File: src/rtl/tape_prefetch.sv
// Purpose : SDRAM-to-TZX-player tape fetch engine with a small prefetch FIFO, rewind and end-of-tape.
// Latency : player request answered at the next edge when FIFO is non-empty; one cycle after the push when empty.
// Backpr. : reads are issued only while level<DEPTH and one at a time; player requests wait with no timeout.
//
// Ports:
//   clk_sys, reset_n          system clock, synchronous active-low reset
//   dl_active, dl_addr        download stream; image extent is taken from the last dl_addr seen
//   rewind                    one-cycle pulse, restarts playback at address 0
//   mem_rd/mem_addr/mem_ack/mem_data   SDRAM read port (level request, toggle completion)
//   req/ack/data              player toggle handshake, data valid once ack==req
//   tape_reset                registered player restart strobe
//   level, eot                FIFO occupancy, end of tape
module tape_prefetch #(
    parameter int ADDR_W     = 23,
    parameter int DEPTH_LOG2 = 3
) (
    input  logic                  clk_sys,
    input  logic                  reset_n,
    input  logic                  dl_active,
    input  logic [ADDR_W-1:0]     dl_addr,
    input  logic                  rewind,
    output logic                  mem_rd,
    output logic [ADDR_W-1:0]     mem_addr,
    input  logic                  mem_ack,
    input  logic [7:0]            mem_data,
    input  logic                  req,
    output logic                  ack,
    output logic [7:0]            data,
    output logic                  tape_reset,
    output logic [DEPTH_LOG2:0]   level,
    output logic                  eot
);

    localparam int DEPTH = 1 << DEPTH_LOG2;
    localparam int PTR_W = (DEPTH_LOG2 > 0) ? DEPTH_LOG2 : 1;
    localparam int LVL_W = DEPTH_LOG2 + 1;

    typedef enum logic {
        S_IDLE = 1'b0,
        S_READ = 1'b1
    } state_t;

    state_t              state;
    state_t              state_nxt;

    logic [ADDR_W-1:0]   fetch_addr;
    logic [ADDR_W-1:0]   last_addr;
    logic                loaded;
    logic                ack_seen;
    logic                discard;
    logic                dl_active_q;

    logic [7:0]          fifo_mem [DEPTH];
    logic [PTR_W-1:0]    wr_ptr;
    logic [PTR_W-1:0]    rd_ptr;

    logic                flush;
    logic                mem_toggle;
    logic                start_rd;
    logic                push;
    logic                pop;

    function automatic logic [PTR_W-1:0] ptr_inc(input logic [PTR_W-1:0] p);
        return (p == PTR_W'(DEPTH - 1)) ? '0 : p + PTR_W'(1);
    endfunction

    // Download and rewind both empty the FIFO and restart from address 0.
    assign flush      = dl_active | rewind;
    assign mem_toggle = (mem_ack != ack_seen);

    assign start_rd = (state == S_IDLE) & loaded & ~dl_active & ~rewind &
                      (level < LVL_W'(DEPTH)) & (fetch_addr <= last_addr);

    // A completion that races with a flush is dropped as well: the flush wins.
    assign push = (state == S_READ) & mem_toggle & ~discard & ~flush;
    // A pending player request survives a flush and is served after refill.
    assign pop  = (req != ack) & (level != '0) & ~flush;

    assign eot = loaded & (fetch_addr > last_addr) & (level == '0) & ~mem_rd;

    // Fetch FSM state register
    always_ff @(posedge clk_sys) begin
        if (!reset_n) begin
            state <= S_IDLE;
        end else begin
            state <= state_nxt;
        end
    end

    // Fetch FSM next state; the SDRAM port cannot abort, so READ always waits for its toggle
    always_comb begin
        state_nxt = state;
        case (state)
            S_IDLE: if (start_rd)   state_nxt = S_READ;
            S_READ: if (mem_toggle) state_nxt = S_IDLE;
            default:                state_nxt = S_IDLE;
        endcase
    end

    // FIFO storage, no reset needed: contents are only read below level
    always_ff @(posedge clk_sys) begin
        if (push) begin
            fifo_mem[wr_ptr] <= mem_data;
        end
    end

    always_ff @(posedge clk_sys) begin
        if (!reset_n) begin
            mem_rd      <= 1'b0;
            mem_addr    <= '0;
            ack         <= 1'b0;
            data        <= 8'h00;
            level       <= '0;
            tape_reset  <= 1'b1;
            loaded      <= 1'b0;
            fetch_addr  <= '0;
            last_addr   <= '0;
            discard     <= 1'b0;
            dl_active_q <= 1'b0;
            wr_ptr      <= '0;
            rd_ptr      <= '0;
            // Resynchronise to the current toggle level so a stale edge is never taken as a completion.
            ack_seen    <= mem_ack;
        end else begin
            dl_active_q <= dl_active;
            tape_reset  <= flush;

            // Image extent tracks the download; an empty download still leaves one byte at address 0.
            if (dl_active) begin
                last_addr <= dl_addr;
                loaded    <= 1'b0;
            end else if (dl_active_q) begin
                loaded    <= 1'b1;
            end

            if (start_rd) begin
                mem_rd   <= 1'b1;
                mem_addr <= fetch_addr;
            end

            if (state == S_READ) begin
                if (mem_toggle) begin
                    ack_seen <= mem_ack;
                    mem_rd   <= 1'b0;
                    discard  <= 1'b0;
                end else if (flush) begin
                    discard  <= 1'b1;
                end
            end

            if (flush) begin
                fetch_addr <= '0;
            end else if (push) begin
                fetch_addr <= fetch_addr + ADDR_W'(1);
            end

            if (pop) begin
                data <= fifo_mem[rd_ptr];
                ack  <= req;
            end

            if (flush) begin
                wr_ptr <= '0;
                rd_ptr <= '0;
                level  <= '0;
            end else begin
                if (push) wr_ptr <= ptr_inc(wr_ptr);
                if (pop)  rd_ptr <= ptr_inc(rd_ptr);
                if (push && !pop) begin
                    level <= level + LVL_W'(1);
                end else if (pop && !push) begin
                    level <= level - LVL_W'(1);
                end
            end
        end
    end

endmodule

File: config.mk
export PLATFORM = asap7
export DESIGN_NAME = tape_prefetch
export DESIGN_NICKNAME = d
export VERILOG_FILES = /design/src/rtl/tape_prefetch.sv
export SDC_FILE = /design/constraint.sdc
export NUM_CORES = 1
export LEC_CHECK = 0
export BUFFER_PORTS_ARGS = -buffer_cell BUFx4_ASAP7_75t_R
export CORE_UTILIZATION = 55
export CORNER = WC
export CTS_BUF_LIST = BUFx4_ASAP7_75t_R BUFx8_ASAP7_75t_R
export DETAILED_ROUTE_END_ITERATION = 10
export GPL_ROUTABILITY_DRIVEN = 0
export PLACE_DENSITY = 0.8
export SLEW_MARGIN = 20
export SYNTH_ARGS = -nofsm -noshare
export SYNTH_HDL_FRONTEND = slang
export SYNTH_SLANG_ARGS = --single-unit
File: constraint.sdc
# times in ps, capacitances in fF
create_clock -name clk_sys -period 995 [get_ports clk_sys]
set_input_delay 99.5 -clock clk_sys [delete_from_list [all_inputs] [get_ports clk_sys]]
set_output_delay 99.5 -clock clk_sys [all_outputs]
set_load 0.5 [all_outputs]
File: asap7_excerpts/config.mk
# Excerpt of asap7/config.mk
# A value set with ?= is a default, which the design's own settings replace.
export DONT_USE_CELLS          = *x1p*_ASAP7* *xp*_ASAP7*
export DONT_USE_CELLS          += SDF* ICG*
export IO_PLACER_H             ?= M4
export IO_PLACER_V             ?= M5
export PLACE_DENSITY ?= 0.60
export MIN_ROUTING_LAYER       ?= M2
export MIN_CLK_ROUTING_LAYER   ?= M4
export MAX_ROUTING_LAYER       ?= M7
File: asap7_excerpts/tech.lef
# Excerpt of asap7/lef/asap7_tech_1x_201209.lef
LAYER M2
  TYPE ROUTING ;
  DIRECTION HORIZONTAL ;
  WIDTH 0.018 ;
  PITCH 0.045 0.036 ;
END M2
LAYER M3
  TYPE ROUTING ;
  DIRECTION VERTICAL ;
  PITCH 0.036 ;
  WIDTH 0.018 ;
END M3
LAYER M4
  TYPE ROUTING ;
  DIRECTION HORIZONTAL ;
  PITCH 0.048 ;
  WIDTH 0.024 ;
END M4
LAYER M5
  TYPE ROUTING ;
  DIRECTION VERTICAL ;
  PITCH 0.048 ;
  WIDTH 0.024 ;
END M5
LAYER M6
  TYPE ROUTING ;
  DIRECTION HORIZONTAL ;
  PITCH 0.064 ;
  WIDTH 0.032 ;
END M6
LAYER M7
  TYPE ROUTING ;
  DIRECTION VERTICAL ;
  PITCH 0.064 ;
  WIDTH 0.032 ;
  TYPE ROUTING ;
  DIRECTION VERTICAL ;
END M7
# Excerpt of asap7/lef/asap7sc7p5t_28_R_1x_220121a.lef
SITE asap7sc7p5t
  CLASS CORE ;
  SIZE 0.054 BY 0.270 ;
END asap7sc7p5t
File: asap7_excerpts/setRC.tcl
# Excerpt of asap7/setRC.tcl
# Resistance in kohm and capacitance in fF, per um of wire. Final timing uses extracted values instead.
set_layer_rc -layer M2 -resistance 4.62311E-02 -capacitance 1.84542E-01
set_layer_rc -layer M3 -resistance 3.63251E-02 -capacitance 1.53955E-01
set_layer_rc -layer M4 -resistance 2.03083E-02 -capacitance 1.89434E-01
set_layer_rc -layer M5 -resistance 1.93005E-02 -capacitance 1.71593E-01
set_layer_rc -layer M6 -resistance 1.18619E-02 -capacitance 1.76146E-01
set_layer_rc -layer M7 -resistance 1.25311E-02 -capacitance 1.47030E-01
set_wire_rc -signal -resistance 3.23151E-02 -capacitance 1.73323E-01
set_wire_rc -clock -resistance 5.13971E-02 -capacitance 1.44549E-01
File: asap7_excerpts/cells.lib
/* Parts of the Liberty data used for synthesis and timing (excerpt, values as in the source).
   Cells: for some kinds of gate, the type with the most instances after synthesis (run 1). Some
   cells of the worst setup path after layout (run 1) are included. Delay tables are given for some
   arcs of that path, cut to the rows and columns near its slews and loads. Where several tables fit
   an arc's edges, the slowest sets its delay; tables that set no delay on this path are left out.
   Units and nominal conditions, the same in each file, are given once. Everything else is left out.
   */
/* asap7/lib/NLDM/asap7sc7p5t_INVBUF_RVT_SS_nldm_220122.lib.gz */
library (asap7sc7p5t_INVBUF_RVT_SS_nldm_211120) {
  delay_model : table_lookup;
  capacitive_load_unit (1,ff);
  leakage_power_unit : "1pW";
  time_unit : "1ps";
  voltage_unit : "1V";
  input_threshold_pct_fall : 50;
  input_threshold_pct_rise : 50;
  nom_temperature : 100;
  nom_voltage : 0.63;
  output_threshold_pct_fall : 50;
  output_threshold_pct_rise : 50;
  slew_lower_threshold_pct_fall : 10;
  slew_lower_threshold_pct_rise : 10;
  slew_upper_threshold_pct_fall : 90;
  slew_upper_threshold_pct_rise : 90;
  operating_conditions (PVT_0P63V_100C) {
    process : 1;
    temperature : 100;
    voltage : 0.63;
  }
  lu_table_template (delay_template_7x7_x1) {
    variable_1 : input_net_transition;
    variable_2 : total_output_net_capacitance;
  }
  cell (BUFx2_ASAP7_75t_R) {
    area : 0.0729;
    leakage_power () {
      value : 1885.9;
    }
    pin (Y) {
      direction : output;
      function : "A";
    }
    pin (A) {
      direction : input;
      capacitance : 0.5065;
    }
  }
  cell (BUFx4_ASAP7_75t_R) {
    area : 0.10206;
    pin (Y) {
      direction : output;
      function : "A";
      timing () {
        related_pin : "A";
        timing_sense : positive_unate;
        timing_type : combinational;
        cell_fall (delay_template_7x7_x1) {
          index_1 ("10, 20, 40");
          index_2 ("2.88, 5.76");
          values ( \
            "41.3493, 46.899", \
            "44.8485, 50.4083", \
            "52.3152, 57.8161" \
          );
        }
      }
    }
    pin (A) {
      direction : input;
      capacitance : 0.511385;
    }
  }
  cell (INVx1_ASAP7_75t_R) {
    area : 0.04374;
    leakage_power () {
      value : 707.158;
    }
    pin (Y) {
      direction : output;
      function : "!A";
    }
    pin (A) {
      direction : input;
      capacitance : 0.578766;
    }
  }
}
/* asap7/lib/NLDM/asap7sc7p5t_OA_RVT_SS_nldm_211120.lib.gz */
library (asap7sc7p5t_OA_RVT_SS_nldm_211120) {
  cell (OA211x2_ASAP7_75t_R) {
    area : 0.11664;
    leakage_power () {
      value : 2244.72;
    }
    pin (Y) {
      direction : output;
      function : "(A1 * B * C) + (A2 * B * C)";
    }
    pin (A1) {
      direction : input;
      capacitance : 0.452518;
    }
    pin (A2) {
      direction : input;
      capacitance : 0.481403;
    }
    pin (B) {
      direction : input;
      capacitance : 0.364942;
    }
    pin (C) {
      direction : input;
      capacitance : 0.375156;
    }
  }
}
/* asap7/lib/NLDM/asap7sc7p5t_SEQ_RVT_SS_nldm_220123.lib */
library (asap7sc7p5t_SEQ_RVT_SS_nldm_220123) {
  cell (DFFHQNx1_ASAP7_75t_R) {
    area : 0.2916;
    leakage_power () {
      value : 3148.24;
    }
    pin (QN) {
      direction : output;
      function : "IQN";
    }
    pin (CLK) {
      direction : input;
      capacitance : 0.446638;
    }
    pin (D) {
      direction : input;
      capacitance : 0.524726;
    }
    ff (IQN,IQNN) {
      clocked_on : "CLK";
      next_state : "!D";
    }
  }
}
/* asap7/lib/NLDM/asap7sc7p5t_SIMPLE_RVT_SS_nldm_211120.lib.gz */
library (asap7sc7p5t_SIMPLE_RVT_SS_nldm_211120) {
  lu_table_template (delay_template_7x7_x1) {
    variable_1 : input_net_transition;
    variable_2 : total_output_net_capacitance;
  }
  cell (NAND2x1_ASAP7_75t_R) {
    area : 0.08748;
    leakage_power () {
      value : 1019.9;
    }
    pin (Y) {
      direction : output;
      function : "(!A) + (!B)";
    }
    pin (A) {
      direction : input;
      capacitance : 0.924899;
    }
    pin (B) {
      direction : input;
      capacitance : 0.924444;
    }
  }
  cell (NOR2x1_ASAP7_75t_R) {
    area : 0.08748;
    pin (Y) {
      direction : output;
      function : "(!A * !B)";
      timing () {
        related_pin : "B";
        timing_sense : negative_unate;
        timing_type : combinational;
        cell_rise (delay_template_7x7_x1) {
          index_1 ("10, 20, 40");
          index_2 ("0.72, 1.44, 2.88");
          values ( \
            "13.4956, 18.2622, 27.5688", \
            "16.5138, 21.2471, 30.6211", \
            "20.4932, 26.8619, 36.9603" \
          );
        }
      }
    }
    pin (A) {
      direction : input;
      capacitance : 0.940205;
    }
    pin (B) {
      direction : input;
      capacitance : 0.955654;
    }
  }
  cell (OR4x1_ASAP7_75t_R) {
    area : 0.10206;
    pin (Y) {
      direction : output;
      function : "(A) + (B) + (C) + (D)";
      timing () {
        related_pin : "C";
        timing_sense : positive_unate;
        timing_type : combinational;
        cell_fall (delay_template_7x7_x1) {
          index_1 ("10, 20");
          index_2 ("0.72, 1.44, 2.88");
          values ( \
            "56.8317, 63.1459, 73.2411", \
            "58.7006, 65.0076, 75.1061" \
          );
        }
      }
    }
    pin (A) {
      direction : input;
      capacitance : 0.553988;
    }
    pin (B) {
      direction : input;
      capacitance : 0.50988;
    }
    pin (C) {
      direction : input;
      capacitance : 0.505853;
    }
    pin (D) {
      direction : input;
      capacitance : 0.524946;
    }
  }
  cell (XOR2x2_ASAP7_75t_R) {
    area : 0.16038;
    pin (Y) {
      direction : output;
      function : "(A * !B) + (!A * B)";
      timing () {
        related_pin : "A";
        timing_sense : positive_unate;
        timing_type : combinational;
        when : "!B";
        cell_fall (delay_template_7x7_x1) {
          index_1 ("40, 80, 160");
          index_2 ("1.44, 2.88");
          values ( \
            "50.4115, 55.9178", \
            "61.8452, 67.5368", \
            "77.5574, 83.5765" \
          );
        }
      }
    }
    pin (A) {
      direction : input;
      capacitance : 0.847255;
    }
    pin (B) {
      direction : input;
      capacitance : 0.901156;
    }
  }
}
# Word level (Yosys, flattened, before mapping)
# Memories as Yosys holds them, arrays and structs flattened. A register that Yosys moved wholly into a read port is not among the register bits.
# Index checks and enable logic that the tools add are counted.
[totals]
register_bits = 87
inputBits = 37
mem_bits_rw = 64
elab_cells = 80
romBits = 0
latch_bits = 0
n_memories = 1
out_inout_bits = 39
[classes]
n_eq_ne = 6
bitwise = 21
div_mod_pow = 0
n_mux = 17
n_mul = 0
shift = 0
addsub = 5
n_lt_le_gt_ge = 3
reduce_logical = 13
[memory_table]
columns = ["memory", "words", "word_bits", "read_ports", "rd_clocked_by_memory_dff", "write_ports", "line", "source"]
rows = [
  ["fifo_mem", 8, 8, 1, 1, 1, "53", "logic [7:0] fifo_mem [DEPTH];"],
]
[ops]
columns = ["operator", "n"]
rows = [
  ["23-bit by 1-bit adder with 23-bit output (second input constant)", 1],
  ["23-bit greater-than comparator", 1],
  ["23-bit less-or-equal comparator", 1],
  ["1-bit AND", 13],
  ["1-bit 2-to-1 mux", 12],
  ["4-bit 2-to-1 mux", 2],
  ["1-bit NOT", 7],
  ["3-bit by 1-bit adder with 3-bit output (second input constant)", 2],
  ["3-bit equality test (second input constant)", 2],
  ["3-bit 2-to-1 mux", 2],
  ["4-bit by 1-bit adder with 4-bit output (second input constant)", 1],
  ["4-bit zero test", 1],
  ["4-bit < comparator (second input constant)", 1],
  ["2-bit by 1-bit inequality test with 1-bit output (second input constant)", 2],
  ["2-bit AND reduction", 2],
  ["2-bit nonzero test", 2],
  ["4-bit nonzero test", 1],
  ["2-bit OR reduction", 2],
  ["4-bit by 1-bit subtractor with 4-bit output (second input constant)", 1],
  ["1-bit zero test", 3],
  ["1-bit logical AND", 2],
  ["1-bit inequality test", 2],
  ["1-bit one-hot mux with 2 select lines", 1],
  ["1-bit OR", 1],
]

# Longest topological paths before layout
# Gate-level depths: netlist (run 1).
[depth]
ltp_word = 9
mapped_depth = 13
mapped_depth_nobuf = 12

# Worst setup path before layout (run 1)
# No wires, ideal clock.
[synth_timing]
path_type = "input port to flip-flop"
startpoint = "input port dl_active"
endpoint = "register fetch_addr[22]"
arrival_time_ps = 623.4
path_buffers = 0
path_slack_ps = 343.4
stages = 8
path_cell_list = "OR2x2 -> OR5x1 -> OR5x1 -> OR4x1 -> OR4x1 -> OR4x1 -> XOR2x2 -> AND2x2"
[synth_via]
elab_chain_len = 3
word_cells_on_any_way = 4
classes_between = "bitwise (3); reduce/logical (1)"
[synth_rtl]
columns = ["item", "line", "source"]
rows = [
  ["start, declared", "19", "input logic dl_active,"],
  ["1-bit OR *", "68", "assign flush = dl_active | rewind;"],
  ["1-bit NOT", "75", "assign push = (state == S_READ) & mem_toggle & ~discard & ~flush;"],
  ["1-bit AND", "75", ""],
  ["end signal, assigned", "154", "fetch_addr <= fetch_addr + ADDR_W'(1);"],
  ["end, declared", "46", "logic [ADDR_W-1:0] fetch_addr;"],
]
# Every way passes the cells marked *; elsewhere a longest branch is shown, timed or not.
# A chain may end at the register's enable or synchronous reset.

# Final worst setup path (run 1)
[layout_timing]
startpoint = "register fetch_addr[14]"
endpoint = "output port eot"
[layout_via]
elab_chain_len = 4
[layout_rtl]
columns = ["item", "line", "source"]
rows = [
  ["23-bit greater-than comparator", "79", "assign eot = loaded & (fetch_addr > last_addr) & (level == '0) & ~mem_rd;"],
  ["1-bit AND (3 in series)", "79", ""],
  ["end, declared", "31", "output logic eot"],
]
# Every way passes these cells.

# Use of the excerpt's cells after synthesis (run 1)
[synth_cell_usage]
columns = ["cell", "n", "area_um2"]
rows = [
  ["DFFHQNx1", 159, 46.364],
  ["NAND2x1", 137, 11.985],
  ["INVx1", 116, 5.074],
  ["BUFx2", 108, 7.873],
  ["OA211x2", 82, 9.564],
  ["NOR2x1", 41, 3.587],
  ["OR4x1", 15, 1.531],
  ["XOR2x2", 12, 1.925],
  ["types not in the excerpt (20)", 254, 26.084],
  ["total", 924, 113.986],
]

# Worst setup path after layout (run 1), arc by arc
# With extracted wires. A load is pins plus wire; the timer also models wire resistance, so a delay can differ from the table's value at that load.
[layout_path_start]
path_type = "flip-flop to output port"
launch_clock_arrival_ps = 120.3
[layout_path_arcs]
columns = ["cell", "arc", "edge_in_out", "input_wire_delay_ps", "input_slew_ps", "output_load_fF", "cell_delay_ps"]
rows = [
  ["DFFHQNx1", "CLK to QN", "rise to fall", 0.0, 29.9, 5.61, 117.0],
  ["XOR2x2", "A to Y", "fall to fall", 0.5, 82.2, 0.61, 59.0],
  ["OR4x1", "C to Y", "fall to fall", 0.1, 16.4, 1.32, 63.3],
  ["OR4x1", "A to Y", "fall to fall", 0.1, 28.7, 1.46, 60.9],
  ["OR4x1", "A to Y", "fall to fall", 0.1, 30.2, 1.12, 58.3],
  ["NOR2x1", "B to Y", "fall to rise", 0.1, 26.4, 0.54, 16.4],
  ["AO221x2", "C to Y", "rise to rise", 0.1, 19.6, 24.56, 108.4],
  ["INVx1", "A to Y", "rise to fall", 3.6, 193.9, 0.82, 36.7],
  ["AND4x1", "D to Y", "fall to fall", 0.1, 43.7, 0.69, 36.2],
  ["BUFx4", "A to Y", "fall to fall", 0.1, 14.9, 0.89, 39.2],
]
[layout_path_end]
arrival_time_ps = 720.5
required_time_ps = 895.5
path_slack_ps = 175.0

==> metrics.txt, run 1 <==
dpl cells=998; Setup TNS Final=0 ps; CTS max path bufs=2; r2r worst-path depth=7; Iteration-0 DRC Markers=194; Area Overhead vs Synth=8.03%; synth top area cells=DFFHQNx1 41%, NAND2x1 11%, OA211x2 8.4%, BUFx2 6.9%, INVx1 4.5%; endpoints failing setup=0; Avg Cell Area, Syn=0.123 sq um; Routed Antenna Nets=0; Crit. End Element=primary output; Worst-Margin Slew=250 ps; worst hold slack=26.4 ps; Ys Warns=1; gr usage total=9.07%; Crit path required time=896 ps; Setup Fix Bufs, Post-CTS=0; clk slew on worst S/H paths=30 ps; drt pass-1 iters=4; status=complete, no violations; core area=206 sq um; total clock sinks=between 150 and 200; share of layout cells above drive strength 1=32.0%; Unique masters post-synth=28; clock group share of total power=a little under 40%; routed via count=7328; Switch Pwr=73.8 uW; PD cells=2380 nW/um^2; WHS Path Cells=2; Cell Rows=53; critical path type=reg -> out; M3 wire length=974 um; Hold Violations, Final=0; DIE WIDTH=around 16 um; LEAKAGE=~1700 nW; post-route minimum period=820 ps; RSZ-0062 raised after global routing=no; grt total ovfl=0; PortBufs=between 70 and 80; CP Max Fanout=25; antenna cells=0; Mapped Area=about 110 sq um; compound-cell area share of the yosys netlist=between 10% and 20%; Yosys top cell by area=DFFHQNx1; CTS Buf Count=17; H-tree levels=4; fin nets=956; number of nets produced by synthesis=963; ys async rst share=0%; M2 WL=761 um; largest net degree at the start of global routing=62; number of remaining DRC errors=0; Detailed Place HPWL=1370 um; vias per cell=~7.1; clock tree root driver cell=BUFx4; synth cell count leaders=159 x DFFHQNx1, 137 x NAND2x1, 116 x INVx1, 108 x BUFx2, 82 x OA211x2; Clock Skews=roughly 12 ps; fin. max-slew vios=0; Die Footprint=269 sq um; largest family of logic cells by synthesized area=simple AND/OR/NAND/NOR gates; Routed WL per cell=1.88 um; Cell Count, Final, Fillers Out=1036; fmax=1220 MHz; post-route clock period utilization=82.4%; internal power=around 220 uW; xor/xnor share of the synthesized area=4.22%; Adder-Cell Fraction of Synth Area=0.704%; first-pass GRT wire length=3140 um; CTS tree=done; I/O Pins=76; post_cts resized=0; area share of and/or/nand/nor cells after synthesis=24.2%; Startpoint Class=flip-flop; count leader, synth=DFFHQNx1; later-pin clock latency in the skew report=between 100 and 150 ps; post-layout util=59.9%; Mapped Cells=924; max_cap viols=0; total wire length=between 1500 and 2000 um; WL M4=between 150 and 200 um; switch share=about a quarter; Flop pwr share=53.6%; Critical Path AT=just over 700 ps; hold_buf cts=0; Max transition margin=22.0%; Synth Flop Type=DFFHQNx1; peak supply drop=between 1000 and 1500 uV; register area share after synthesis=40.7%; Synth top area share=between 40 and 50%; number of global-route vias before repair=6672; Yosys reg bits=159; Gate power share=about 7.6%; starting density of the core=55.5%; Die Y=16.4 um; path category of the worst min-delay check=in -> reg
cells in the final DEF, fill, tap and decap left out, drive strengths merged, types with 4 or more instances in the layout:
| cell type | synthesis | routed |
|---|---|---|
| DFFHQN | 159 | 159 |
| NAND2 | 137 | 137 |
| INV | 116 | 126 |
| BUF | 110 | 101 |
| OA211 | 82 | 82 |
| AO21 | 46 | 46 |
| NOR2 | 41 | 41 |
| AND3 | 41 | 41 |
| OA21 | 38 | 38 |
| OR3 | 29 | 29 |
| XNOR2 | 18 | 18 |
| AND4 | 17 | 17 |
| AND2 | 17 | 17 |
| OR4 | 15 | 15 |
| XOR2 | 12 | 12 |
| OAI21 | 11 | 11 |
| OR2 | 8 | 8 |
| AO221 | 6 | 6 |
| AO22 | 5 | 5 |
| CKINVDC | 0 | 5 |
| AOI22 | 4 | 4 |
power groups by stage:
stage | Sequential, mW | Clock [mW] | Combinational (mW)
floorplan | 0.162 | 0 | 0.0185
global placement | 0.162 | 0 | 0.0218
global route | 0.157 | 0.119 | 0.0233
finish | 0.157 | 0.114 | 0.0221
CTS | 0.157 | 0.115 | 0.0221
detailed placement | 0.162 | 0 | 0.0220
layout make-up:
type	count	area, sq um
clock buffers	17	2.90
clock inverters	15	2.52
fillers	1057	82.4
inverters	116	5.09
multi-input cells	539	54.5
flip-flops and latches	159	46.4
well taps	106	3.09
repair buffers	84	8.63
flip-flops by register name (all words and copies together) (netlist names):
name,cells
fifo_mem,64
fetch_addr,23
last_addr,23
mem_addr,23
data,8
level,4
rd_ptr,3
wr_ptr,3
ack,1
ack_seen,1
discard,1
dl_active_q,1
loaded,1
mem_rd,1
state,1
tape_reset,1
per-stage QoR:
| step | setup WS (ps) | power, mW | cell area (sq um) |
|---|---|---|---|
| 2_1_floorplan | 343 | 0.180 | 114 |
| 3_3_place_gp | 264 | 0.184 | 117 |
| 3_5_place_dp | 248 | 0.184 | 117 |
| 4_1_cts | 175 | 0.294 | 122 |
| 5_1_grt | 144 | 0.299 | 123 |
| 6_report | 175 | 0.293 | 123 |
worst paths after layout:
check,startpoint,end,slack [ps]
setup / recovery,fetch_addr[14],eot,175
hold / removal,dl_active,dl_active_q,26
setup reg to reg,state,fetch_addr[22],291
hold reg to reg,fifo_mem[3][1],fifo_mem[3][1],97
metal layers:
metal  vias to the layer above  track usage, %  share of wire (%)
M1                        2988               -                  -
M2                        3931            20.4                 39
M3                         347            18.5                 50
M4                          62            2.88                8.3
M5                           0            2.42                2.7
M6                           0               0                  0
M7                           -               0                  0
critical path: stages, from the launching register on:
cell and delay, ps:
DFFHQNx1 117, XOR2x2 59, OR4x1 63, OR4x1 61, OR4x1 58, NOR2x1 16
AO221x2 108, INVx1 37, AND4x1 36, BUFx4 39
cell families (layout without fill, tap and decap cells):
logic type                 Yosys count  after routing
and+or+nand+nor                    309            309
xor gates and xnor gates            30             30
adders and majority gates            5              5
AOI/OAI and AO/OA                  195            195
buffers and inverters              226            232
DFF                                159            159
(Power assumes the default switching activity.)
==> run 2: changes to the inputs <==
Settings changed: PLACE_DENSITY 0.8 to 0.83.
Clock period 995 ps to 706 ps, I/O delays scaled along.
==> run 2 against run 1 <==
  * Global-route usage shrank 0.089 points
  * Highest routed layer unchanged
  * First-iteration DRC count shrank 36%
  * Non-clock buffer count grew 10
  * Hold slack lost 17 ps
  * Register-to-register slack lost 240 ps
  * Count of clock-buffer cells in the layout grew 5
  * Flip-flop and latch count is the same
  * Final cell count grew 0.87%
  * Largest power group unchanged
==> metrics.txt, run 2 (same netlist as run 1, synthesis figures left out) <==
worst hold slack=approximately 9 ps; Startpoint Class=flip-flop; core area=206 sq um; fin. max-slew vios=0; CP Cell Sequence=XOR2x2, OR4x1, OR4x1, AO21x1, AO221x2, INVx1, AND4x1, BUFx4; clock tree root driver cell=BUFx4; first-pass GRT wire length=3110 um; I/O Pins=76; Crit path required time=635 ps; Critical Path AT=616 ps; FF/Latch Area=46.4 sq um; Cell Count, Final, Fillers Out=1045; largest net degree at the start of global routing=62; H-tree levels=4; Flop pwr share=around 54%; fin area=123 sq um; number of remaining DRC errors=0; critical path type=reg -> out; vias per cell=6.99; commonest cells after routing, fill and taps aside=158 x DFFHQNx1, 137 x NAND2x1, 115 x INVx1, 82 x OA211x2, 77 x BUFx4; routed via count=between 7000 and 8000; Gate power share=under 10%; Setup TNS Final=0 ps; DIE WIDTH=16.4 um; status=complete, no violations; number of global-route vias before repair=6629; Top Family by Delay on Critical Path=simple AND/OR/NAND/NOR gates; internal power=317 uW; most flop-heavy register=fifo_mem; max FFs per register=64; most frequent CP cell=OR4x1; max_cap viols=0; fmax=1460 MHz; clock group share of total power=38.6%; antenna cells=0; PortBufs=75; Detailed Place HPWL=1350 um; area occupied by multi-input gates=roughly 55 sq um; total wire length=around 1900 um; critical path's slowest cell=DFFHQNx1; Post-Place Setup Slack=31.8 ps; CTS Buf Count=17; Die Y=16.4 um; clk slew on worst S/H paths=27 ps; drt pass-1 iters=3; Worst R2R Setup Slack=53 ps; Die Footprint=269 sq um; Worst-Margin Slew=roughly 240 ps; CTS max path bufs=2; post-route minimum period=between 600 and 700 ps; post_cts resized=0; dpl cells=1007; CTS tree=done; Max transition margin=24.9%; share of layout cells above drive strength 1=around 33%; Placed Area=118 sq um; starting density of the core=about 55%; total clock sinks=159; post-route clock period utilization=97.2%; fill count=1031; post-layout util=59.7%; worst path bufs/invs=2; path category of the worst min-delay check=in -> reg; LEAKAGE=1660 nW; final total power=just over 400 uW; post-route worst setup slack=between 15 and 20 ps; commonest non-fill, non-tap cell in the layout=DFFHQNx1; grt total ovfl=0; switch share=22.5%; Routed Antenna Nets=0; Clock Skews=7.72 ps; endpoints failing setup=0; CP Max Fanout=6; Setup Fix Bufs, Post-CTS=0; Cell Rows=53; RSZ-0062 raised after global routing=no; later-pin clock latency in the skew report=about 120 ps; Area Overhead vs Synth=7.71%; Hold Violations, Final=0; Crit. End Element=primary output; critical path's largest stage delay=approximately 110 ps; Switch Pwr=92.2 uW; PD cells=between 3000 and 4000 nW/um^2; peak supply drop=between 1000 and 1500 uV; Iteration-0 DRC Markers=124; gr usage total=8.98%; Routed WL per cell=1.85 um; fin nets=966
-- run 2: cell types whose count changed in the layout (fill, tap and decap cells not counted), moves of 2 or more --
cell          delta
BUFx2           +10
BUFx8            +4
CKINVDCx5p33     -3
BUFx3            +2
BUFx4f           -2
CKINVDCx8        -2
INVx2            +2
INVx6            -2
-- run 2: power by group through the flow --
stage          Sequential, mW  Clock [mW]  Combinational [mW]
2_1_floorplan           0.228           0              0.0256
3_3_place_gp            0.228           0              0.0304
3_5_place_dp            0.228           0              0.0307
4_1_cts                 0.221       0.159              0.0309
5_1_grt                 0.221       0.166              0.0325
6_report                0.221       0.158              0.0310
-- run 2: worst paths after layout --
check / from / to / cells after the start
setup / recovery: fetch_addr[11] / eot / 8
hold / removal: mem_data[2] / fifo_mem[1][2] / 2
setup reg to reg: ack_seen / fetch_addr[22] / 8
hold reg to reg: fifo_mem[3][0] / fifo_mem[3][0] / 2
-- run 2: timing repair --
item | in CTS | in global routing
endpoints found under the setup margin | 0 | 0
hold endpoints to repair | 1 | 2
hold buffers | 1 | 2
-- run 2: final cells by class --
| class | count | area share, % |
|---|---|---|
| inverter | 116 | 4.14 |
| clock buffer | 22 | 3.02 |
| sequential | 159 | 37.8 |
| clock inverter | 9 | 0.582 |
| tap | 106 | 2.52 |
| timing repair buffer | 94 | 7.55 |
| multi-input combinational | 539 | 44.4 |
-- run 2: layer usage --
metal / GRT usage, % / wire length, um / up-vias / share of wire, %
M5: 2.22 / 49 / 0 / 2.5
M4: 3.03 / 156 / 54 / 8.1
M3: 18.9 / 990 / 311 / 51
M6: 0 / 0 / 0 / 0
M7: 0 / 0 / - / 0
M2: 19.5 / 741 / 3936 / 38
M1: - / - / 3008 / -
